The PDK used here is ASAP7 with modified .lib files: the timing, capacitance and power values were changed, while the .lef, .gds and wire RC files are unchanged. All results below are for the modified .lib, and differ from what the original PDK gives.

==> src/rtl/instr_fetch_pkg.sv <==
// Shared types and sizing for the instruction-fetch refill path.
package instr_fetch_pkg;

  typedef enum logic [2:0] {
    IDLE,
    REQ,
    FILL,
    DRAIN,
    WRITE
  } t_refill_state;

  localparam int WORD_COUNT     = 512 / 32;
  localparam int BEAT_CNT_W     = $clog2(WORD_COUNT);
  localparam int BLOCK_OFFSET_W = 6;

endpackage

==> src/rtl/refill_block_buffer.sv <==
// Assembles a cache block from memory beats; beat 0 lands in the lowest word.
module refill_block_buffer
  import instr_fetch_pkg::*;
#(
  parameter int WORD_SIZE = 32
) (
  input  logic                            clk,
  input  logic                            arstn,
  input  logic                            i_beat_we,
  input  logic                            i_cnt_clear,
  input  logic [WORD_SIZE-1:0]            i_beat_data,
  output logic [WORD_SIZE*WORD_COUNT-1:0] o_block,
  output logic [BEAT_CNT_W-1:0]           o_cnt,
  output logic                            o_last
);

  logic [WORD_SIZE*WORD_COUNT-1:0] block_d, block_q;
  logic [BEAT_CNT_W-1:0]           cnt_d, cnt_q;

  always_comb begin
    block_d = block_q;
    cnt_d   = cnt_q;
    if (i_beat_we) begin
      block_d[int'(cnt_q)*WORD_SIZE +: WORD_SIZE] = i_beat_data;
      cnt_d = cnt_q + 1'b1;
    end
    if (i_cnt_clear) begin
      cnt_d = '0;
    end
  end

  always_ff @(posedge clk or negedge arstn) begin
    if (!arstn) begin
      block_q <= '0;
      cnt_q   <= '0;
    end else begin
      block_q <= block_d;
      cnt_q   <= cnt_d;
    end
  end

  assign o_block = block_q;
  assign o_cnt   = cnt_q;
  assign o_last  = (cnt_q == BEAT_CNT_W'(WORD_COUNT - 1));

endmodule

==> src/rtl/instr_cache_refill.sv <==
// Instruction cache miss handler: requests a 16-beat burst, assembles the block
// and writes it into the cache, stalling fetch for the duration.
module instr_cache_refill
  import instr_fetch_pkg::*;
#(
  parameter int WORD_SIZE   = 32,
  parameter int BLOCK_WIDTH = 512,
  parameter int ADDR_WIDTH  = 32
) (
  input  logic                   clk,
  input  logic                   arstn,
  input  logic                   i_fetch_valid,
  input  logic [ADDR_WIDTH-1:0]  i_instr_addr,
  input  logic                   i_hit,
  input  logic                   i_instr_addr_ma,
  input  logic                   i_flush,
  output logic                   o_stall,
  output logic                   o_cache_we,
  output logic [BLOCK_WIDTH-1:0] o_cache_block,
  output logic                   o_mem_req_valid,
  input  logic                   i_mem_req_ready,
  output logic [ADDR_WIDTH-1:0]  o_mem_addr,
  input  logic                   i_mem_rvalid,
  input  logic [WORD_SIZE-1:0]   i_mem_rdata,
  input  logic                   i_mem_rerr,
  output logic                   o_fetch_fault
);

  t_refill_state         state_d, state_q;
  logic                  req_valid_d, req_valid_q;
  logic [ADDR_WIDTH-1:0] addr_d, addr_q;
  logic                  we_d, we_q;
  logic                  fault_d, fault_q;
  logic                  err_d, err_q;
  logic                  flush_pend_d, flush_pend_q;

  logic                  miss;
  logic                  beat_we;
  logic                  cnt_clear;
  logic [BEAT_CNT_W-1:0] beat_cnt;
  logic                  last_beat;

  assign miss    = i_fetch_valid & ~i_hit & ~i_instr_addr_ma & ~i_flush;
  assign beat_we = i_mem_rvalid & ((state_q == FILL) | (state_q == DRAIN));

  refill_block_buffer #(
    .WORD_SIZE(WORD_SIZE)
  ) u_buffer (
    .clk        (clk),
    .arstn      (arstn),
    .i_beat_we  (beat_we),
    .i_cnt_clear(cnt_clear),
    .i_beat_data(i_mem_rdata),
    .o_block    (o_cache_block),
    .o_cnt      (beat_cnt),
    .o_last     (last_beat)
  );

  // A flush seen while the request is pending is remembered, because the
  // request cannot be retracted and the burst must still be drained.
  always_comb begin
    state_d      = state_q;
    req_valid_d  = req_valid_q;
    addr_d       = addr_q;
    we_d         = 1'b0;
    fault_d      = 1'b0;
    err_d        = err_q;
    flush_pend_d = flush_pend_q;
    cnt_clear    = 1'b0;
    case (state_q)
      IDLE: begin
        if (miss) begin
          addr_d       = {i_instr_addr[ADDR_WIDTH-1:BLOCK_OFFSET_W], {BLOCK_OFFSET_W{1'b0}}};
          req_valid_d  = 1'b1;
          err_d        = 1'b0;
          flush_pend_d = 1'b0;
          state_d      = REQ;
        end
      end
      REQ: begin
        if (i_mem_req_ready) begin
          req_valid_d  = 1'b0;
          cnt_clear    = 1'b1;
          flush_pend_d = 1'b0;
          state_d      = (flush_pend_q | i_flush) ? DRAIN : FILL;
        end else if (i_flush) begin
          flush_pend_d = 1'b1;
        end
      end
      FILL: begin
        if (i_mem_rvalid) begin
          if (i_mem_rerr) begin
            err_d = 1'b1;
          end
          if (last_beat) begin
            if (i_flush) begin
              state_d = IDLE;
            end else if (err_q | i_mem_rerr) begin
              fault_d   = 1'b1;
              cnt_clear = 1'b1;
              state_d   = IDLE;
            end else begin
              we_d    = 1'b1;
              state_d = WRITE;
            end
          end else if (i_flush) begin
            state_d = DRAIN;
          end
        end else if (i_flush) begin
          state_d = DRAIN;
        end
      end
      DRAIN: begin
        if (i_mem_rvalid & last_beat) begin
          cnt_clear = 1'b1;
          state_d   = IDLE;
        end
      end
      WRITE: begin
        state_d = IDLE;
      end
      default: begin
        state_d = IDLE;
      end
    endcase
  end

  always_ff @(posedge clk or negedge arstn) begin
    if (!arstn) begin
      state_q      <= IDLE;
      req_valid_q  <= 1'b0;
      addr_q       <= '0;
      we_q         <= 1'b0;
      fault_q      <= 1'b0;
      err_q        <= 1'b0;
      flush_pend_q <= 1'b0;
    end else begin
      state_q      <= state_d;
      req_valid_q  <= req_valid_d;
      addr_q       <= addr_d;
      we_q         <= we_d;
      fault_q      <= fault_d;
      err_q        <= err_d;
      flush_pend_q <= flush_pend_d;
    end
  end

  // Gated by reset so every output reads 0 the moment reset is asserted.
  assign o_stall         = arstn & ((state_q != IDLE) | miss);
  assign o_mem_req_valid = req_valid_q;
  assign o_mem_addr      = addr_q;
  assign o_cache_we      = we_q;
  assign o_fetch_fault   = fault_q;

endmodule
==> config.mk <==
export PLATFORM = asap7
export DESIGN_NAME = instr_cache_refill
export DESIGN_NICKNAME = d
export VERILOG_FILES = /design/src/rtl/instr_fetch_pkg.sv /design/src/rtl/refill_block_buffer.sv /design/src/rtl/instr_cache_refill.sv
export SDC_FILE = /design/constraint.sdc
export NUM_CORES = 1
export LEC_CHECK = 0
export BUFFER_PORTS_ARGS = -buffer_cell BUFx4_ASAP7_75t_R
export CORE_ASPECT_RATIO = 0.9
export CORE_MARGIN = 1
export CORE_UTILIZATION = 60
export CORNER = WC
export CTS_CLUSTER_DIAMETER = 10
export DETAILED_ROUTE_END_ITERATION = 12
export PLACE_DENSITY_LB_ADDON = 0.1
export SETUP_SLACK_MARGIN = 5.0
export SLEW_MARGIN = 20
export SYNTH_ARGS = -nofsm -noshare
export SYNTH_HDL_FRONTEND = slang
export SYNTH_SLANG_ARGS = --single-unit
export WC_NLDM_LIB_FILES = /design/modified/asap7sc7p5t_AO_RVT_SS_nldm_211120.lib /design/modified/asap7sc7p5t_INVBUF_RVT_SS_nldm_220122.lib /design/modified/asap7sc7p5t_OA_RVT_SS_nldm_211120.lib /design/modified/asap7sc7p5t_SIMPLE_RVT_SS_nldm_211120.lib /design/modified/asap7sc7p5t_SEQ_RVT_SS_nldm_220123.lib
==> constraint.sdc <==
# times in ps, capacitances in fF
create_clock -name clk -period 1290 [get_ports clk]
set_clock_uncertainty 10 [all_clocks]
set_input_delay 322.5 -clock clk [delete_from_list [all_inputs] [get_ports clk]]
set_output_delay 322.5 -clock clk [all_outputs]
set_load 1 [all_outputs]
==> asap7_excerpts/config.mk <==
# Excerpt of asap7/config.mk
# A value set with ?= is a default, which the design's own settings replace.
export DONT_USE_CELLS          = *x1p*_ASAP7* *xp*_ASAP7*
export DONT_USE_CELLS          += SDF* ICG*
export IO_PLACER_H             ?= M4
export IO_PLACER_V             ?= M5
export PLACE_DENSITY ?= 0.60
export MIN_ROUTING_LAYER       ?= M2
export MIN_CLK_ROUTING_LAYER   ?= M4
export MAX_ROUTING_LAYER       ?= M7
==> asap7_excerpts/tech.lef <==
# Excerpt of asap7/lef/asap7_tech_1x_201209.lef
LAYER M1
  TYPE ROUTING ;
  DIRECTION VERTICAL ;
  PITCH 0.036 ;
  WIDTH 0.018 ;
END M1
LAYER M2
  TYPE ROUTING ;
  DIRECTION HORIZONTAL ;
  WIDTH 0.018 ;
  PITCH 0.045 0.036 ;
END M2
LAYER M3
  TYPE ROUTING ;
  DIRECTION VERTICAL ;
  PITCH 0.036 ;
  WIDTH 0.018 ;
END M3
LAYER M4
  TYPE ROUTING ;
  DIRECTION HORIZONTAL ;
  PITCH 0.048 ;
  WIDTH 0.024 ;
END M4
LAYER M5
  TYPE ROUTING ;
  DIRECTION VERTICAL ;
  PITCH 0.048 ;
  WIDTH 0.024 ;
END M5
LAYER M6
  TYPE ROUTING ;
  DIRECTION HORIZONTAL ;
  PITCH 0.064 ;
  WIDTH 0.032 ;
END M6
LAYER M7
  TYPE ROUTING ;
  DIRECTION VERTICAL ;
  PITCH 0.064 ;
  WIDTH 0.032 ;
  TYPE ROUTING ;
  DIRECTION VERTICAL ;
END M7
# Excerpt of asap7/lef/asap7sc7p5t_28_R_1x_220121a.lef
SITE asap7sc7p5t
  CLASS CORE ;
  SIZE 0.054 BY 0.270 ;
END asap7sc7p5t
==> asap7_excerpts/setRC.tcl <==
# Excerpt of asap7/setRC.tcl
# kohm/um and fF/um, for estimates until the routed wires are extracted.
set_layer_rc -layer M2 -resistance 4.62311E-02 -capacitance 1.84542E-01
set_layer_rc -layer M3 -resistance 3.63251E-02 -capacitance 1.53955E-01
set_layer_rc -layer M4 -resistance 2.03083E-02 -capacitance 1.89434E-01
set_layer_rc -layer M5 -resistance 1.93005E-02 -capacitance 1.71593E-01
set_layer_rc -layer M6 -resistance 1.18619E-02 -capacitance 1.76146E-01
set_layer_rc -layer M7 -resistance 1.25311E-02 -capacitance 1.47030E-01
set_wire_rc -signal -resistance 3.23151E-02 -capacitance 1.73323E-01
set_wire_rc -clock -resistance 5.13971E-02 -capacitance 1.44549E-01
==> asap7_excerpts/modified/cells.lib <==
/* modified .lib (not the original values) */
/* An excerpt, not the whole library; the values are the modified ones that the flow read. Cells:
   for some kinds of gate, the type with the most total area after synthesis of the first run. Some
   cells of the worst setup path after synthesis of the first run are included. Some of that path's
   arcs have their delay table, with only the index points near the path's slews and loads. Further
   tables are examples, with their first few index points only. All files have the units and
   conditions of the first. Other cells, attributes and tables are omitted. */
/* /design/modified/asap7sc7p5t_AO_RVT_SS_nldm_211120.lib (modified) */
library (asap7sc7p5t_AO_RVT_SS_nldm_211120) {
  delay_model : table_lookup;
  capacitive_load_unit (1,ff);
  leakage_power_unit : "1pW";
  time_unit : "1ps";
  voltage_unit : "1V";
  nom_voltage : 0.63;
  lu_table_template (delay_template_7x7_x1) {
    variable_1 : input_net_transition;
    variable_2 : total_output_net_capacitance;
  }
  power_lut_template (power_template_7x7_x1) {
    variable_1 : input_transition_time;
    variable_2 : total_output_net_capacitance;
  }
  cell (AO21x1_ASAP7_75t_R) {
    area : 0.08748;
    leakage_power () {
      value : 1084.99;
    }
    pin (Y) {
      direction : output;
      function : "(A1 * A2) + (B)";
      timing () {
        related_pin : "A1";
        timing_sense : positive_unate;
        timing_type : combinational;
        cell_rise (delay_template_7x7_x1) {
          index_1 ("5, 10");
          index_2 ("0.72, 1.44, 2.88");
          values ( \
            "25.5116, 30.9403, 40.9421", \
            "26.8171, 32.249, 42.2494" \
          );
        }
      }
      internal_power () {
        related_pin : "B";
        when : "(!A1 * !A2)";
        rise_power (power_template_7x7_x1) {
          index_1 ("5, 10, 20");
          index_2 ("0.72, 1.44, 2.88");
          values ( \
            "0.0842187, 0.0869815, 0.0890929", \
            "0.0817792, 0.0846489, 0.0869598", \
            "0.0772939, 0.079833, 0.082708" \
          );
        }
      }
    }
    pin (A1) {
      direction : input;
      capacitance : 0.344719;
    }
    pin (A2) {
      direction : input;
      capacitance : 0.353929;
    }
    pin (B) {
      direction : input;
      capacitance : 0.354524;
    }
  }
}
/* /design/modified/asap7sc7p5t_INVBUF_RVT_SS_nldm_220122.lib (modified) */
library (asap7sc7p5t_INVBUF_RVT_SS_nldm_211120) {
  lu_table_template (delay_template_7x7_x1) {
    variable_1 : input_net_transition;
    variable_2 : total_output_net_capacitance;
  }
  power_lut_template (power_template_7x7_x1) {
    variable_1 : input_transition_time;
    variable_2 : total_output_net_capacitance;
  }
  cell (BUFx2_ASAP7_75t_R) {
    area : 0.0729;
    leakage_power () {
      value : 1735.03;
    }
    pin (Y) {
      direction : output;
      function : "A";
      timing () {
        related_pin : "A";
        timing_sense : positive_unate;
        timing_type : combinational;
        cell_rise (delay_template_7x7_x1) {
          index_1 ("5, 10, 20");
          index_2 ("1.44, 2.88, 5.76");
          values ( \
            "24.4071, 29.7048, 39.3654", \
            "26.3042, 31.6256, 41.1868", \
            "29.897, 35.1704, 44.8399" \
          );
        }
      }
      internal_power () {
        related_pin : "A";
        rise_power (power_template_7x7_x1) {
          index_1 ("5, 10");
          index_2 ("1.44, 2.88");
          values ( \
            "0.216356, 0.22621", \
            "0.213365, 0.222889" \
          );
        }
      }
    }
    pin (A) {
      direction : input;
      capacitance : 0.49637;
    }
  }
  cell (INVx1_ASAP7_75t_R) {
    area : 0.04374;
    leakage_power () {
      value : 629.371;
    }
    pin (Y) {
      direction : output;
      function : "!A";
      timing () {
        related_pin : "A";
        timing_sense : negative_unate;
        timing_type : combinational;
        cell_rise (delay_template_7x7_x1) {
          index_1 ("5, 10");
          index_2 ("0.72, 1.44, 2.88");
          values ( \
            "15.3015, 22.5199, 36.7732", \
            "18.0265, 25.2947, 39.5643" \
          );
        }
      }
    }
    pin (A) {
      direction : input;
      capacitance : 0.572978;
    }
  }
}
/* /design/modified/asap7sc7p5t_OA_RVT_SS_nldm_211120.lib (modified) */
library (asap7sc7p5t_OA_RVT_SS_nldm_211120) {
  lu_table_template (delay_template_7x7_x1) {
    variable_1 : input_net_transition;
    variable_2 : total_output_net_capacitance;
  }
  cell (OA21x2_ASAP7_75t_R) {
    area : 0.10206;
    leakage_power () {
      value : 1846.8;
    }
    pin (Y) {
      direction : output;
      function : "(A1 * B) + (A2 * B)";
      timing () {
        related_pin : "A1";
        timing_sense : positive_unate;
        timing_type : combinational;
        cell_rise (delay_template_7x7_x1) {
          index_1 ("5, 10, 20");
          index_2 ("1.44, 2.88, 5.76");
          values ( \
            "35.6328, 42.4794, 54.4294", \
            "37.4395, 44.2955, 56.2494", \
            "41.5132, 48.3366, 60.2995" \
          );
        }
      }
    }
    pin (A1) {
      direction : input;
      capacitance : 0.364234;
    }
    pin (A2) {
      direction : input;
      capacitance : 0.385476;
    }
    pin (B) {
      direction : input;
      capacitance : 0.377442;
    }
  }
}
/* /design/modified/asap7sc7p5t_SIMPLE_RVT_SS_nldm_211120.lib (modified) */
library (asap7sc7p5t_SIMPLE_RVT_SS_nldm_211120) {
  lu_table_template (delay_template_7x7_x1) {
    variable_1 : input_net_transition;
    variable_2 : total_output_net_capacitance;
  }
  cell (AND2x2_ASAP7_75t_R) {
    area : 0.08748;
    pin (Y) {
      direction : output;
      function : "(A * B)";
      timing () {
        related_pin : "B";
        timing_sense : positive_unate;
        timing_type : combinational;
        cell_rise (delay_template_7x7_x1) {
          index_1 ("20, 40, 80");
          index_2 ("1.44, 2.88");
          values ( \
            "34.8341, 40.8406", \
            "41.5038, 47.4858", \
            "51.2707, 57.4293" \
          );
        }
      }
    }
    pin (A) {
      direction : input;
      capacitance : 0.295347;
    }
    pin (B) {
      direction : input;
      capacitance : 0.323656;
    }
  }
  cell (AND3x1_ASAP7_75t_R) {
    area : 0.08748;
    leakage_power () {
      value : 874.524;
    }
    pin (Y) {
      direction : output;
      function : "(A * B * C)";
    }
    pin (A) {
      direction : input;
      capacitance : 0.362121;
    }
    pin (B) {
      direction : input;
      capacitance : 0.337348;
    }
    pin (C) {
      direction : input;
      capacitance : 0.336826;
    }
  }
  cell (NAND2x1_ASAP7_75t_R) {
    area : 0.08748;
    leakage_power () {
      value : 703.731;
    }
    pin (Y) {
      direction : output;
      function : "(!A) + (!B)";
      timing () {
        related_pin : "A";
        timing_sense : negative_unate;
        timing_type : combinational;
        cell_rise (delay_template_7x7_x1) {
          index_1 ("20, 40");
          index_2 ("0.72, 1.44");
          values ( \
            "20.5254, 25.372", \
            "27.3178, 32.8683" \
          );
        }
      }
    }
    pin (A) {
      direction : input;
      capacitance : 0.749168;
    }
    pin (B) {
      direction : input;
      capacitance : 0.7488;
    }
  }
  cell (NOR2x2_ASAP7_75t_R) {
    area : 0.1458;
    leakage_power () {
      value : 1487.78;
    }
    pin (Y) {
      direction : output;
      function : "(!A * !B)";
      timing () {
        related_pin : "A";
        timing_sense : negative_unate;
        timing_type : combinational;
        cell_rise (delay_template_7x7_x1) {
          index_1 ("5, 10");
          index_2 ("1.44, 2.88");
          values ( \
            "19.7519, 26.4341", \
            "22.048, 28.7767" \
          );
        }
      }
    }
    pin (A) {
      direction : input;
      capacitance : 1.68342;
    }
    pin (B) {
      direction : input;
      capacitance : 1.79231;
    }
  }
  cell (OR2x2_ASAP7_75t_R) {
    area : 0.08748;
    pin (Y) {
      direction : output;
      function : "(A) + (B)";
      timing () {
        related_pin : "A";
        timing_sense : positive_unate;
        timing_type : combinational;
        cell_fall (delay_template_7x7_x1) {
          index_1 ("5, 10");
          index_2 ("1.44, 2.88");
          values ( \
            "37.6109, 43.1353", \
            "39.0735, 44.6271" \
          );
        }
      }
    }
    pin (A) {
      direction : input;
      capacitance : 0.312202;
    }
    pin (B) {
      direction : input;
      capacitance : 0.321302;
    }
  }
  cell (OR3x1_ASAP7_75t_R) {
    area : 0.08748;
    pin (Y) {
      direction : output;
      function : "(A) + (B) + (C)";
      timing () {
        related_pin : "C";
        timing_sense : positive_unate;
        timing_type : combinational;
        cell_fall (delay_template_7x7_x1) {
          index_1 ("10, 20");
          index_2 ("0.72, 1.44");
          values ( \
            "46.9402, 52.8015", \
            "49.0672, 54.9194" \
          );
        }
      }
    }
    pin (A) {
      direction : input;
      capacitance : 0.362458;
    }
    pin (B) {
      direction : input;
      capacitance : 0.337196;
    }
    pin (C) {
      direction : input;
      capacitance : 0.33754;
    }
  }
  cell (OR5x1_ASAP7_75t_R) {
    area : 0.11664;
    leakage_power () {
      value : 488.857;
    }
    pin (Y) {
      direction : output;
      function : "(A) + (B) + (C) + (D) + (E)";
    }
    pin (A) {
      direction : input;
      capacitance : 0.318818;
    }
    pin (B) {
      direction : input;
      capacitance : 0.286928;
    }
    pin (C) {
      direction : input;
      capacitance : 0.285908;
    }
    pin (D) {
      direction : input;
      capacitance : 0.286753;
    }
    pin (E) {
      direction : input;
      capacitance : 0.311302;
    }
  }
  cell (TIEHIx1_ASAP7_75t_R) {
    area : 0.04374;
    leakage_power () {
      value : 0.552975;
    }
    pin (H) {
      direction : output;
      function : "1";
    }
  }
  cell (XNOR2x2_ASAP7_75t_R) {
    area : 0.16038;
    leakage_power () {
      value : 1541.58;
    }
    pin (Y) {
      direction : output;
      function : "(A * B) + (!A * !B)";
      timing () {
        related_pin : "A";
        timing_sense : positive_unate;
        timing_type : combinational;
        when : "B";
        cell_rise (delay_template_7x7_x1) {
          index_1 ("5, 10, 20");
          index_2 ("1.44, 2.88");
          values ( \
            "37.7043, 44.6626", \
            "39.2691, 46.2299", \
            "42.3531, 49.3011" \
          );
        }
      }
    }
    pin (A) {
      direction : input;
      capacitance : 0.631534;
    }
    pin (B) {
      direction : input;
      capacitance : 0.601154;
    }
  }
}
/* /design/modified/asap7sc7p5t_SEQ_RVT_SS_nldm_220123.lib (modified) */
library (asap7sc7p5t_SEQ_RVT_SS_nldm_220123) {
  lu_table_template (delay_template_7x7) {
    variable_1 : input_net_transition;
    variable_2 : total_output_net_capacitance;
  }
  power_lut_template (passive_power_template_7x1) {
    variable_1 : input_transition_time;
  }
  cell (DFFASRHQNx1_ASAP7_75t_R) {
    area : 0.37908;
    leakage_power () {
      value : 1922.11;
    }
    pin (QN) {
      direction : output;
      function : "IQN";
      timing () {
        related_pin : "CLK";
        timing_sense : non_unate;
        timing_type : rising_edge;
        cell_rise (delay_template_7x7) {
          index_1 ("5, 10, 20");
          index_2 ("0.72, 1.44");
          values ( \
            "79.9358, 88.5544", \
            "81.8883, 90.5225", \
            "85.8297, 94.4722" \
          );
        }
      }
    }
    pin (CLK) {
      direction : input;
      capacitance : 0.329826;
      internal_power () {
        when : "(!D * !RESETN * !SETN * !QN)";
        rise_power (passive_power_template_7x1) {
          index_1 ("5, 10, 20");
          values ( \
            "0.212268, 0.210696, 0.208206" \
          );
        }
      }
    }
    pin (D) {
      direction : input;
      capacitance : 0.401136;
    }
    pin (RESETN) {
      direction : input;
      capacitance : 0.535059;
    }
    pin (SETN) {
      direction : input;
      capacitance : 0.780072;
    }
    ff (IQN,IQNN) {
      clear : "!SETN";
      clocked_on : "CLK";
      next_state : "!D";
      preset : "!RESETN";
    }
  }
}
# results with the modified .lib
Yosys cells after proc, flatten, opt, wreduce, memory -nomap -nowiden
Index checks and enable logic that the tools add are counted.
{ "word_totals": {"register_bits": 550, "in_bits": 73, "wordCells": 82} }
{ "op_classes": {"addsub": 2, "eq_ne": 10, "shifts": 2, "mux": 36, "n_bitwise": 13, "reduce_logical": 10} }
{ "ops": {"columns": ["op", "n"], "rows": [
  ["512-bit bitwise mux", 1],
  ["32-bit by 33-bit variable shift with 512-bit output, first input constant", 1],
  ["32-bit by 33-bit indexed part select with 512-bit output", 1],
  ["9-bit negation with 33-bit output", 1],
  ["3-bit 2-to-1 mux", 8],
  ["1-bit 2-to-1 mux", 20],
  ["3-bit one-hot mux with 4 select lines", 1],
  ["3-bit AND reduction", 3],
  ["4-bit 2-to-1 mux", 2],
  ["2-bit inequality test, second input constant", 4],
  ["1-bit bitwise AND", 6],
  ["3-bit by 2-bit == test with 1-bit output, second input constant", 2],
  ["1-bit one-hot mux with 2 select lines", 3],
  ["2-bit nonzero test", 3],
  ["4-bit by 1-bit adder with 4-bit output, second input constant", 1],
  ["4-bit == test, second input constant", 1],
  ["1-bit OR", 4],
  ["4-bit AND reduction", 1],
  ["3-bit by 1-bit == test with 1-bit output, second input constant", 1],
  ["3-bit logical NOT", 1],
  ["3-bit inequality test, second input constant", 1],
  ["1-bit NOT", 3],
  ["1-bit one-hot mux with 3 select lines", 1],
  ["3-bit nonzero test", 1],
  ["other kinds (2)", 2]
]} }

Depth between registers and ports, before layout
Gate-level depths: netlist of the first run.
{ "depth": {"depth_word": 7, "depth_mapped": 8, "ltp_nobuf": 4} }

Hierarchy
From an unflattened synthesis of the first run, not the netlist that was laid out.
{ "unflattened": {"hier_cells": 3005, "hier_area_um2": 396.940} }
{ "by_module_without_submodules": {"columns": ["module", "instances", "cells_per_inst", "area_each_um2", "seq_area_each_um2"], "rows": [
  ["refill_block_buffer", 1, 2799, 369.807, 195.605],
  ["instr_cache_refill", 1, 206, 27.133, 12.889]
]} }

Least setup slack after synthesis of the first run
No wires, ideal clock.
{ "synth_timing": {"path_kind": "input -> output", "from": "input i_flush", "to": "output o_stall", "arrival_time_ps": 461.2, "setup_slack_ps": 496.3, "path_stages": 4, "cell_sequence": "OR2x2 OR3x1 NAND2x1 AND2x2"} }
{ "synth_via": {"elab_chain_len": 4} }
{ "synth_lines": {"columns": ["element", "line", "source"], "rows": [
  ["start: declaration", "instr_cache_refill.sv:16", "input logic i_flush,"],
  ["1-bit NOT", "instr_cache_refill.sv:43", "assign miss = i_fetch_valid & ~i_hit & ~i_instr_addr_ma & ~i_flush;"],
  ["1-bit bitwise AND", "instr_cache_refill.sv:43", null],
  ["1-bit OR", "instr_cache_refill.sv:149", "assign o_stall = arstn & ((state_q != IDLE) | miss);"],
  ["1-bit bitwise AND", "instr_cache_refill.sv:149", null],
  ["end: declaration", "instr_cache_refill.sv:17", "output logic o_stall,"]
]} }
No other way between the ends.

Worst setup path after layout of the first run
Ends and elaborated chain as after synthesis.

The excerpt's cells in the synthesized netlist of the first run
{ "synth_cell_usage": {"columns": ["cell_type", "n", "total_area_um2"], "rows": [
  ["DFFASRHQNx1", 550, 208.494],
  ["BUFx2", 696, 50.738],
  ["AO21x1", 483, 42.253],
  ["AND3x1", 309, 27.031],
  ["INVx1", 552, 24.144],
  ["NAND2x1", 74, 6.474],
  ["OA21x2", 58, 5.919],
  ["AND2x2", 10, 0.875],
  ["OR5x1", 3, 0.350],
  ["XNOR2x2", 2, 0.321],
  ["OR2x2", 2, 0.175],
  ["OR3x1", 2, 0.175],
  ["NOR2x2", 1, 0.146],
  ["TIEHIx1", 1, 0.044],
  ["types not in the excerpt (20)", 292, 30.501],
  ["total", 3035, 397.640]
]} }

Worst setup path after synthesis of the first run, arc by arc
No wires, ideal clock.
{ "synth_launch": {"path_kind": "input -> output", "input_arrival_ps": 322.5} }
{ "synth_arcs": {"columns": ["cell_type", "arc", "edges", "in_slew_ps", "output_load_fF", "arc_delay_ps", "t_out_ps"], "rows": [
  ["OR2x2", "A->Y", "fall->fall", 0.0, 0.62, 33.0, 355.5],
  ["OR3x1", "C->Y", "fall->fall", 14.3, 1.08, 50.8, 406.3],
  ["NAND2x1", "A->Y", "fall->rise", 23.8, 0.62, 21.1, 427.4],
  ["AND2x2", "B->Y", "rise->rise", 22.2, 1.00, 33.7, 461.2]
]} }
{ "synth_capture": {"arrival_time_ps": 461.2, "required_ps": 957.5, "setup_slack_ps": 496.3} }

# results with the modified .lib
==> run_results.csv, run 1 <==
group,metric,value,unit
worst_setup_path,path_max_fanout,4,
drt,routed_wl,11.0,mm
drt,routedWlPerCell,2.93,microns
grt,gr-usage-m4,7.63,%
logic_synthesis,yosys-top-cells-area,"DFFASRHQNx1 52%, BUFx2 13%, AO21x1 11%",
drt,first_pass_iters,4,
drt,vias_per_cell,7.72,
grt,grt_util_m3,33.1,%
clock_network,cts_hold_buf,0,
grt,grt_pass1_wl,15.8,mm
logic_synthesis,synth_seq_area_share,52.4,%
floorplanning,rows,90,
clock_network,root_buffer,"BUFx8",
finish,syn2layout_area_growth,13.4,%
worst_setup_path,crit_required,958,ps
drt,drt_iter0_markers,900,
worst_setup_path,arrival,550,ps
grt,grtUsagem2,37.5,%
sta,finalHoldViolations,0,
floorplanning,pin_count,621,
run,max_cap_viol_count,0,
sta,fmax,1130,MHz
clock_network,cts_tree,"built",
power_and_ir_drop,sequentialPowerShare,33.9,%
sta,slew_headroom,12.3,%
power_and_ir_drop,switching_share,27.7,%
finish,seq_area,208,sq um
logic_synthesis,yosysWarningCount,1,
power_and_ir_drop,powerDensity,4340,nW/um^2
worst_setup_path,cp-end-kind,"output pin",
worst_hold_path,hp-start,"o_mem_req_valid",
power_and_ir_drop,max-vdd-ir-drop,0.00253,V
clock_network,clock_path_buffers,3,
floorplanning,coreArea,659,sq um
finish,drive_gt1_share,22.6,%
logic_synthesis,async_reset_ff_share,100,%
power_and_ir_drop,p_switching,542,uW
floorplanning,dieHeight,26.4,microns
power_and_ir_drop,clockPowerShare,16.9,%
clock_network,clock_latency,144,ps
drt,ant_nets,0,
sta,layout_worst_path_cycle_share,68.4,%
floorplanning,die-width,29.1,microns
sta,fin_crit,883,ps
grt,grt_pass1_vias,24800,
sta,max_slew.worst_pin.slew,281,ps
clock_network,clk_pin_slew,22,ps
floorplanning,start_util,60.4,%
sta,finalMaxSlewViolations,0,
logic_synthesis,synth_top_cell_by_area,"DFFASRHQNx1",
worst_hold_path,min_path_type,"reg -> reg",
power_and_ir_drop,power_frac_comb,49.1,%
sta,finalSetupViolations,0,
grt,busiest_layer,"M2",
drt,vias,29000,
finish,n_antenna_cell,0,
logic_synthesis,ys_types,34,
finish,nNetsFinal,3585,
floorplanning,die_area,770,sq um
grt,grt_max_degree,106,
logic_synthesis,ys_seq_elements,550,
drt,drc_errors,0,
finish,multi_input_area,107,sq um
finish,nFillCells,3425,
logic_synthesis,synthFlopType,"DFFASRHQNx1",
grt,grt-ovfl-total,0,
place,hpwlAfterDp,7.43,mm
clock_network,cts_max_level,1,
power_and_ir_drop,cell_internal_pwr,1.41,mW
logic_synthesis,synth_area,398,sq um
grt,grt_usage,16.6,%
worst_setup_path,setup.worst_path.class,"in -> out",
power_and_ir_drop,power.static_leakage,3440,nW
logic_synthesis,yosysTopAreaCellShare,52.4,%
logic_synthesis,synth_cells,3035,
clock_network,postCtsResizedCells,0,
logic_synthesis,syn_avg_cell_area,0.131,sq um
sta,setup-tns-final,0,ps
clock_network,cts_setup_buffers,0,
sta,rsz0062_at_grt,"false",
status,outcome,"finished, final reports clean",
place,portBuffers,608,
worst_setup_path,r2r_start,"u_buffer.o_cnt[3]",
worst_setup_path,critical_path.startpoint,"i_flush",
finish,fin_util,68.4,%
clock_network,cts_buffers,29,
clock_network,cts.sinks,550,
worst_setup_path,start_kind,"primary input",
place,gp_congestion,0.597,
-- registers in the layout, summed over array words and instances, names as in the netlist, 3 cells and up --
name	cells
o_mem_addr	26
u_buffer.o_cnt	4
u_buffer.o_block	512
state_q	3
-- path summary, 6_finish.rpt --
kind,endpoint,slack (ps),cells past startpoint
setup / recovery,o_stall,407,6
hold / removal,o_mem_req_valid,80,1
setup reg to reg,u_buffer.o_block[270],538,9
hold reg to reg,o_mem_req_valid,80,1
max in group asynchronous,u_buffer.o_block[134],781,5
min in group asynchronous,u_buffer.o_block[357],164,1
-- cells in the mapped netlist, types with 3 or more instances --
cell	instances
NAND2x1	74
AND5x1	35
AO21x1	483
AO32x1	3
BUFx3	63
DFFASRHQNx1	550
AND2x2	10
OA211x2	4
AND3x1	309
BUFx6f	6
AND4x1	155
BUFx2	696
OR5x1	3
INVx2	3
BUFx4f	4
NAND2x2	4
OA21x2	58
INVx1	552
-- metal layers --
layer	wire length [microns]	share of wire [%]	vias up
M5	488	4.4	8
M3	5260	48	3261
M2	3190	29	15700
M1	-	-	9501
M6	5	0.045	0
M7	0	0	-
M4	2070	19	526
-- metrics by stage --
stage | power (mW) | cells | hold slack (ps) | area [sq um] | worst slack, ps
6_report | 1.96 | 3756 | 79.9 | 451 | 407
5_1_grt | 2.01 | 3756 | 83.0 | 451 | 403
3_5_place_dp | 1.61 | 3701 | 79.1 | 438 | 409
2_1_floorplan | 1.40 | 3589 | 72.9 | 422 | 496
4_1_cts | 1.94 | 3750 | 78.9 | 449 | 408
3_3_place_gp | 1.60 | 3686 | 78.2 | 436 | 411
-- logic make-up after synthesis --
group / Yosys count / share of synthesized area [%]
buffers and inverters: 1325 / 20.6
and+or+nand+nor: 603 / 14.4
AOI/OAI and AO/OA: 552 / 12.4
DFF: 550 / 52.4
xor gates and xnor gates: 3 / 0.125
other: 2 / 0.0220
-- power groups by stage --
stage	Combinational, mW	Sequential, mW	Clock, mW
floorplan	0.738	0.662	0
global placement	0.928	0.669	0
detailed placement	0.944	0.671	0
CTS	0.949	0.664	0.330
global route	0.994	0.671	0.342
finish	0.962	0.664	0.332
-- final cells by class --
cell class,count,share of cell area [%]
flip-flops and latches,550,46.2
multi-input cells,1158,23.8
repair buffers,661,15.2
inverters,556,5.41
tie cells,556,5.39
clock buffers,44,2.40
well taps,226,1.46
clock inverters,5,0.0906
-- worst max-delay path: stages --
cell and delay [ps]:
BUFx4 39, OR2x2 40, OR3x1 53, NAND2x1 24
AND2x2 34, BUFx4 37
-- cell usage in the layout (no fill, tap or decap), drive strengths merged, types with 4 or more instances in the layout --
cell type / synthesis / layout
AND2: 10 / 10
AND3: 310 / 310
AND4: 155 / 155
AND5: 37 / 37
AO21: 483 / 483
BUF: 769 / 705
DFFASRHQN: 550 / 550
INV: 556 / 561
NAND2: 78 / 78
OA21: 58 / 58
OA211: 4 / 4
TIEHI: 1 / 550
TIELO: 1 / 6
(Power assumes the default switching activity.)
==> run 2, diff against run 1 <==
Settings changed: ABC_AREA set to 1, CORE_UTILIZATION 60 to 57.
Clock period 1290 ps to 880 ps, I/O delays scaled along.
# results with the modified .lib
==> run 2 against run 1 <==
Compared with the run above: sequential share of layout area shrank 5.2 points; sequential power shrank 3%; first-iteration DRC count down 3.3%; area after synthesis up 3.8%; cell area rose by 13%; critical path type is now reg -> out; synthesized cell count down 4.5%; routed wire length grew 4.9%; flip-flop and latch count did not move; largest cell class unchanged.
==> run_results.csv, run 2 <==
group,metric,value,unit
logic_synthesis,ys_top_cells_by_count,"670 x OAI21x1, 627 x INVx1, 550 x DFFASRHQNx1",
drt,routed_wl,11.5,mm
clock_network,cts_hold_buf,0,
floorplanning,rows,94,
logic_synthesis,yosys-top-cells-area,"DFFASRHQNx1 51%, OAI21x1 19%, NAND2x1 8.6%",
status,outcome,"finished, final reports clean",
worst_setup_path,path_max_fanout,5,
logic_synthesis,yosysTopAreaCellShare,50.5,%
finish,nNetsFinal,3985,
finish,largest_register_ffs,512,
logic_synthesis,yosysWarningCount,1,
logic_synthesis,synth_area,413,sq um
worst_hold_path,min_path_type,"in -> async",
clock_network,cts_buffers,31,
floorplanning,coreArea,718,sq um
drt,wl_m2,3.29,mm
clock_network,root_buffer,"BUFx8",
sta,slew_headroom,23.5,%
grt,grt-ovfl-total,0,
finish,n_antenna_cell,0,
grt,grt_usage,16.2,%
finish,final_common_cell,"OAI21x1",
clock_network,clk_pin_slew,24,ps
drt,m3_length,5.90,mm
worst_setup_path,slowest_stage,"DFFASRHQNx1",
worst_setup_path,setup.worst_path.class,"reg -> out",
power_and_ir_drop,powerDensity,4040,nW/um^2
logic_synthesis,synth_seq_area_share,50.5,%
sta,layout_worst_path_cycle_share,82.6,%
clock_network,postCtsResizedCells,0,
worst_setup_path,start_kind,"flip-flop",
worst_setup_path,cp-end-kind,"output pin",
drt,drc_errors,0,
clock_network,clock_path_buffers,3,
sta,rsz0062_at_grt,"false",
logic_synthesis,synth_cells,2899,
place,portBuffers,608,
logic_synthesis,synth.most_common_cell,"OAI21x1",
place,place.detailed.instances,4098,
worst_setup_path,cp_cell_sequence,"NAND2x2, INVx1, NAND2x1, OA21x2, BUFx4",
logic_synthesis,syn_avg_cell_area,0.142,sq um
logic_synthesis,synth_top_cell_by_area,"DFFASRHQNx1",
logic_synthesis,async_reset_ff_share,100,%
logic_synthesis,ys_seq_elements,550,
drt,vias,30800,
worst_setup_path,crit_buf_inv,2,
sta,finalMaxSlewViolations,0,
drt,vias_per_cell,7.39,
finish,layout_common_cells,"670 x OAI21x1, 623 x INVx1, 607 x BUFx4, 550 x DFFASRHQNx1, 550 x TIEHIx1",
clock_network,cts_setup_buffers,0,
sta,setup-tns-final,0,ps
worst_setup_path,crit_required,650,ps
finish,final_cell_count_no_fill,4173,
logic_synthesis,synthFlopType,"DFFASRHQNx1",
finish,syn2layout_area_growth,23.2,%
place,hpwlAfterDp,8.24,mm
sta,fin_crit,727,ps
sta,max_slew.worst_pin.slew,245,ps
floorplanning,die-width,30.4,microns
floorplanning,dieHeight,27.5,microns
power_and_ir_drop,power.static_leakage,4510,nW
worst_setup_path,rrSetupSlack,183,ps
clock_network,cts_max_level,1,
drt,routedWlPerCell,2.77,microns
sta,hold_ws,55.4,ps
grt,grt_max_degree,129,
clock_network,cts.sinks,550,
place,gp_congestion,0.600,
grt,grt_pass1_vias,27000,
clock_network,clock_latency,150,ps
drt,ant_nets,0,
sta,finalSetupViolations,0,
worst_setup_path,cp_top_family,"flip-flops",
floorplanning,start_util,57.5,%
drt,drt_iter0_markers,870,
floorplanning,pin_count,621,
grt,grt_pass1_wl,16.9,mm
finish,nFillCells,3643,
clock_network,cts_tree,"built",
sta,finalHoldViolations,0,
drt,m4WireLength,1.89,mm
run,max_cap_viol_count,0,
power_and_ir_drop,max-vdd-ir-drop,0.00204,V
sta,fmax,1380,MHz
floorplanning,die_area,836,sq um
worst_setup_path,max_stage_delay,136,ps
drt,first_pass_iters,4,
finish,drive_gt1_share,20.8,%
worst_setup_path,arrival,497,ps
logic_synthesis,ys_types,32,
==> run 2: cell count changes after synthesis, moves of 26 or more <==
cell and delta:
INVx1 +75, OAI21x1 +668, BUFx3 -26, NAND3x1 +41, OR3x1 +35, AO21x1 -382, OA21x2 -31, OR5x1 +29
AND4x1 -150, AND3x1 -254, NAND2x1 +331, BUFx2 -505
==> run 2: worst reg2reg max path: cells and delay by family (launching register included) <==
kind | cells | stage delay, ps
AOI/OAI and AO/OA | 2 | 57
buffers and inverters | 2 | 171
and+or+nand+nor | 3 | 253
DFF | 1 | 157
==> run 2: path summary, 6_finish.rpt <==
check                                           start               endpoint  cells past startpoint
worst max-delay path                       state_q[2]                o_stall                      5
worst min-delay path                            arstn  u_buffer.o_block[467]                      1
worst max register to register      u_buffer.o_cnt[2]   u_buffer.o_block[92]                      7
worst min register to register  u_buffer.o_block[385]  u_buffer.o_block[385]                      1
max in group asynchronous                       arstn  u_buffer.o_block[483]                      5
min in group clk                u_buffer.o_block[385]  u_buffer.o_block[385]                      1
==> run 2: power by group <==
part	total [mW]	switching [mW]	internal, mW
registers	0.644	0.0392	0.604
clock network	0.567	0.186	0.380
logic	0.844	0.417	0.424
==> run 2: final cells by class <==
type | instances | area, sq um | share of cell area, %
Sequential cell | 550 | 208 | 41.0
Multi-Input combinational cell | 1466 | 155 | 30.5
Timing Repair Buffer | 674 | 71.1 | 14.0
Inverter | 633 | 28.0 | 5.52
Tie cell | 556 | 24.3 | 4.78
Clock buffer | 49 | 12.7 | 2.50
Tap cell | 236 | 6.88 | 1.35
Clock inverter | 9 | 1.90 | 0.373
==> run 2: cell families (layout without fill, tap and decap cells) <==
| group | count (synthesis) | in the layout | synth area share (%) |
|---|---|---|---|
| compound gates | 813 | 813 | 22.2 |
| xor+xnor | 1 | 1 | 0.0389 |
| buf+inv | 881 | 1365 | 11.9 |
| flops | 550 | 550 | 50.5 |
| other cells | 2 | 556 | 0.0212 |
| simple gates | 652 | 652 | 15.3 |
==> run 2: metal layers <==
metal  track usage [%]  share of wire (%)  vias to the layer above
M1                   -                  -                    10400
M2                35.2                 28                    17100
M3                34.6                 51                     2839
M4                6.65                 16                      496
M5                3.28                3.9                       10
M6                   0               0.15                        0
M7                   0                  0                        -
==> run 2: metrics by stage <==
step	setup WS [ps]	power [mW]	util, %	instance area [sq um]
floorplan	276	1.19	-	437
global placement	129	1.46	68.2	490
detailed placement	122	1.48	68.3	490
CTS	152	2.04	70.3	505
global route	136	2.11	70.8	508
finish	153	2.06	70.8	508
==> run 3, diff against run 2 <==
Settings changed: CORE_UTILIZATION 57 to 51.
Clock period 880 ps to 590 ps, I/O delays scaled along.
# results with the modified .lib
==> run 3 against run 2 <==
Compared with the run above: utilization decreased by 6.7 points; flip-flop and latch count unchanged; final cell count is 1.4% higher; via count is 0.75% lower; register-to-register slack worse by 140 ps; clock power is 53% higher; count of clock-buffer cells in the layout grew 3; sequential share of layout area shrank 0.34 points; critical path depth did not move; routed wire length is 1.8% higher.
==> run_results.csv, run 3 (synthesis results as in run 2) <==
group,metric,value,unit
power_and_ir_drop,powerDensity,6060,nW/um^2
finish,layout_common_cells,"670 x OAI21x1, 621 x INVx1, 606 x BUFx4, 550 x DFFASRHQNx1, 550 x TIEHIx1",
drt,vias,30600,
grt,grt-ovfl-total,0,
floorplanning,die_area,927,sq um
power_and_ir_drop,switching_share,31.0,%
worst_setup_path,cp-end-kind,"output pin",
worst_setup_path,r2r_start,"u_buffer.o_cnt[1]",
power_and_ir_drop,power_frac_comb,41.2,%
drt,vias_per_cell,7.23,
clock_network,clk_pin_slew,21,ps
sta,max_slew.worst_pin.slew,262,ps
finish,n_antenna_cell,0,
clock_network,clock_path_buffers,3,
place,portBuffers,608,
grt,grt_pass1_wl,16.9,mm
grt,grt_pass1_vias,26300,
sta,finalMaxSlewViolations,0,
finish,drive_gt1_share,21.8,%
worst_setup_path,path_max_fanout,3,
worst_setup_path,crit_required,433,ps
floorplanning,coreArea,800,sq um
worst_setup_path,arrival,409,ps
clock_network,root_buffer,"BUFx8",
worst_setup_path,start_kind,"flip-flop",
power_and_ir_drop,p_switching,963,uW
sta,finalHoldViolations,0,
clock_network,cts_buffers,34,
finish,largest_register_ffs,512,
floorplanning,dieHeight,29.0,microns
worst_setup_path,rrSetupSlack,40,ps
power_and_ir_drop,power.static_leakage,4590,nW
drt,ant_nets,0,
sta,layout_worst_path_cycle_share,95.9,%
grt,grt_usage,14.9,%
power_and_ir_drop,sequentialPowerShare,30.8,%
floorplanning,rows,99,
sta,rsz0062_at_grt,"false",
power_and_ir_drop,cell_internal_pwr,2.14,mW
drt,routed_wl,11.8,mm
sta,finalSetupViolations,0,
grt,grt_max_degree,102,
sta,slew_headroom,18.0,%
status,outcome,"finished, final reports clean",
clock_network,clock_latency,130,ps
place,hpwlAfterDp,8.53,mm
power_and_ir_drop,max-vdd-ir-drop,0.00338,V
drt,routedWlPerCell,2.78,microns
place,gp_congestion,0.593,
sta,setup-tns-final,0,ps
drt,drt_iter0_markers,587,
clock_network,cts_max_level,2,
drt,drc_errors,0,
floorplanning,start_util,51.6,%
drt,first_pass_iters,4,
floorplanning,pin_count,621,
sta,fmax,1770,MHz
sta,hold_ws,30.6,ps
finish,syn2layout_area_growth,24.2,%
finish,nNetsFinal,4031,
finish,final_common_cell,"OAI21x1",
floorplanning,die-width,32.0,microns
power_and_ir_drop,clockPowerShare,28.0,%
worst_setup_path,r2r_end,"u_buffer.o_block[211]",
run,max_cap_viol_count,0,
worst_setup_path,ff2ff_path_depth,7,
worst_setup_path,setup.worst_path.class,"reg -> out",
worst_hold_path,min_path_type,"in -> async",
clock_network,cts.sinks,550,
clock_network,cts_tree,"built",
sta,fin_crit,566,ps
-- run 3: cell count changes in the layout (fill, tap and decap cells not counted), sizes merged --
cell     delta
CKINVDC     +1
BUF        +46
-- run 3: worst max-delay path by stage --
| stage | startpoint | slack, ps | end |
|---|---|---|---|
| 2_1_floorplan | state_q[2] | 120 | o_mem_addr[10] |
| 3_3_place_gp | i_mem_rvalid | 38 | u_buffer.o_block[169] |
| 3_5_place_dp | i_mem_rvalid | 37 | u_buffer.o_block[176] |
| 4_1_cts | state_q[2] | 5 | o_stall |
| 5_1_grt | state_q[2] | 7 | o_stall |
| 6_report | state_q[2] | 24 | o_stall |
-- run 3: worst max-delay path, stage by stage, from the launching register on --
cell	delay, ps
DFFASRHQNx1	114
NAND2x2	35
INVx2	25
NAND2x1	27
OA21x2	50
BUFx4f	26
-- run 3: layout make-up --
class                      instances  area (sq um)
fill                            4466           287
sequential                       550           208
inverter                         633          28.1
timing repair buffer             717          74.2
tap                              248          7.23
clock buffer                      52          13.3
tie                              556          24.3
clock inverter                    10          2.10
multi-input combinational       1466           155
-- run 3: per-stage QoR --
step | setup slack, ps | area [sq um] | util (%) | std cells | power (mW)
floorplan | 120 | 437 | - | 3453 | 1.78
global placement | 37.8 | 497 | 62.1 | 4164 | 2.24
detailed placement | 36.7 | 497 | 62.1 | 4164 | 2.25
CTS | 5.26 | 512 | 64.1 | 4229 | 3.11
global route | 6.93 | 513 | 64.1 | 4232 | 3.20
finish | 23.9 | 513 | 64.1 | 4232 | 3.11
-- run 3: what timing repair did --
| action | 4_1_cts | 5_1_grt |
|---|---|---|
| pin swaps | 0 | 2 |
| setup endpoints to repair | 1 | 1 |
| setup buffers | 2 | 3 |
| hold endpoints to repair | 1 | 0 |
| hold buffers | 1 | 0 |
| gates resized for setup | 1 | 1 |
-- run 3: routing by layer --
layer / track usage (%) / up-vias / wire length [microns]
M1: - / 10500 / -
M2: 33.3 / 17200 / 3790
M3: 31.0 / 2440 / 5810
M4: 5.74 / 463 / 1680
M5: 3.29 / 2 / 479
M6: 0 / 0 / 0
M7: 0 / - / 0
-- run 3: power groups by stage --
stage | combinational (mW) | clock, mW | sequential [mW]
finish | 1.28 | 0.870 | 0.959
global route | 1.34 | 0.896 | 0.966
CTS | 1.28 | 0.871 | 0.960
detailed placement | 1.27 | 0 | 0.973
global placement | 1.27 | 0 | 0.972
floorplan | 0.813 | 0 | 0.965
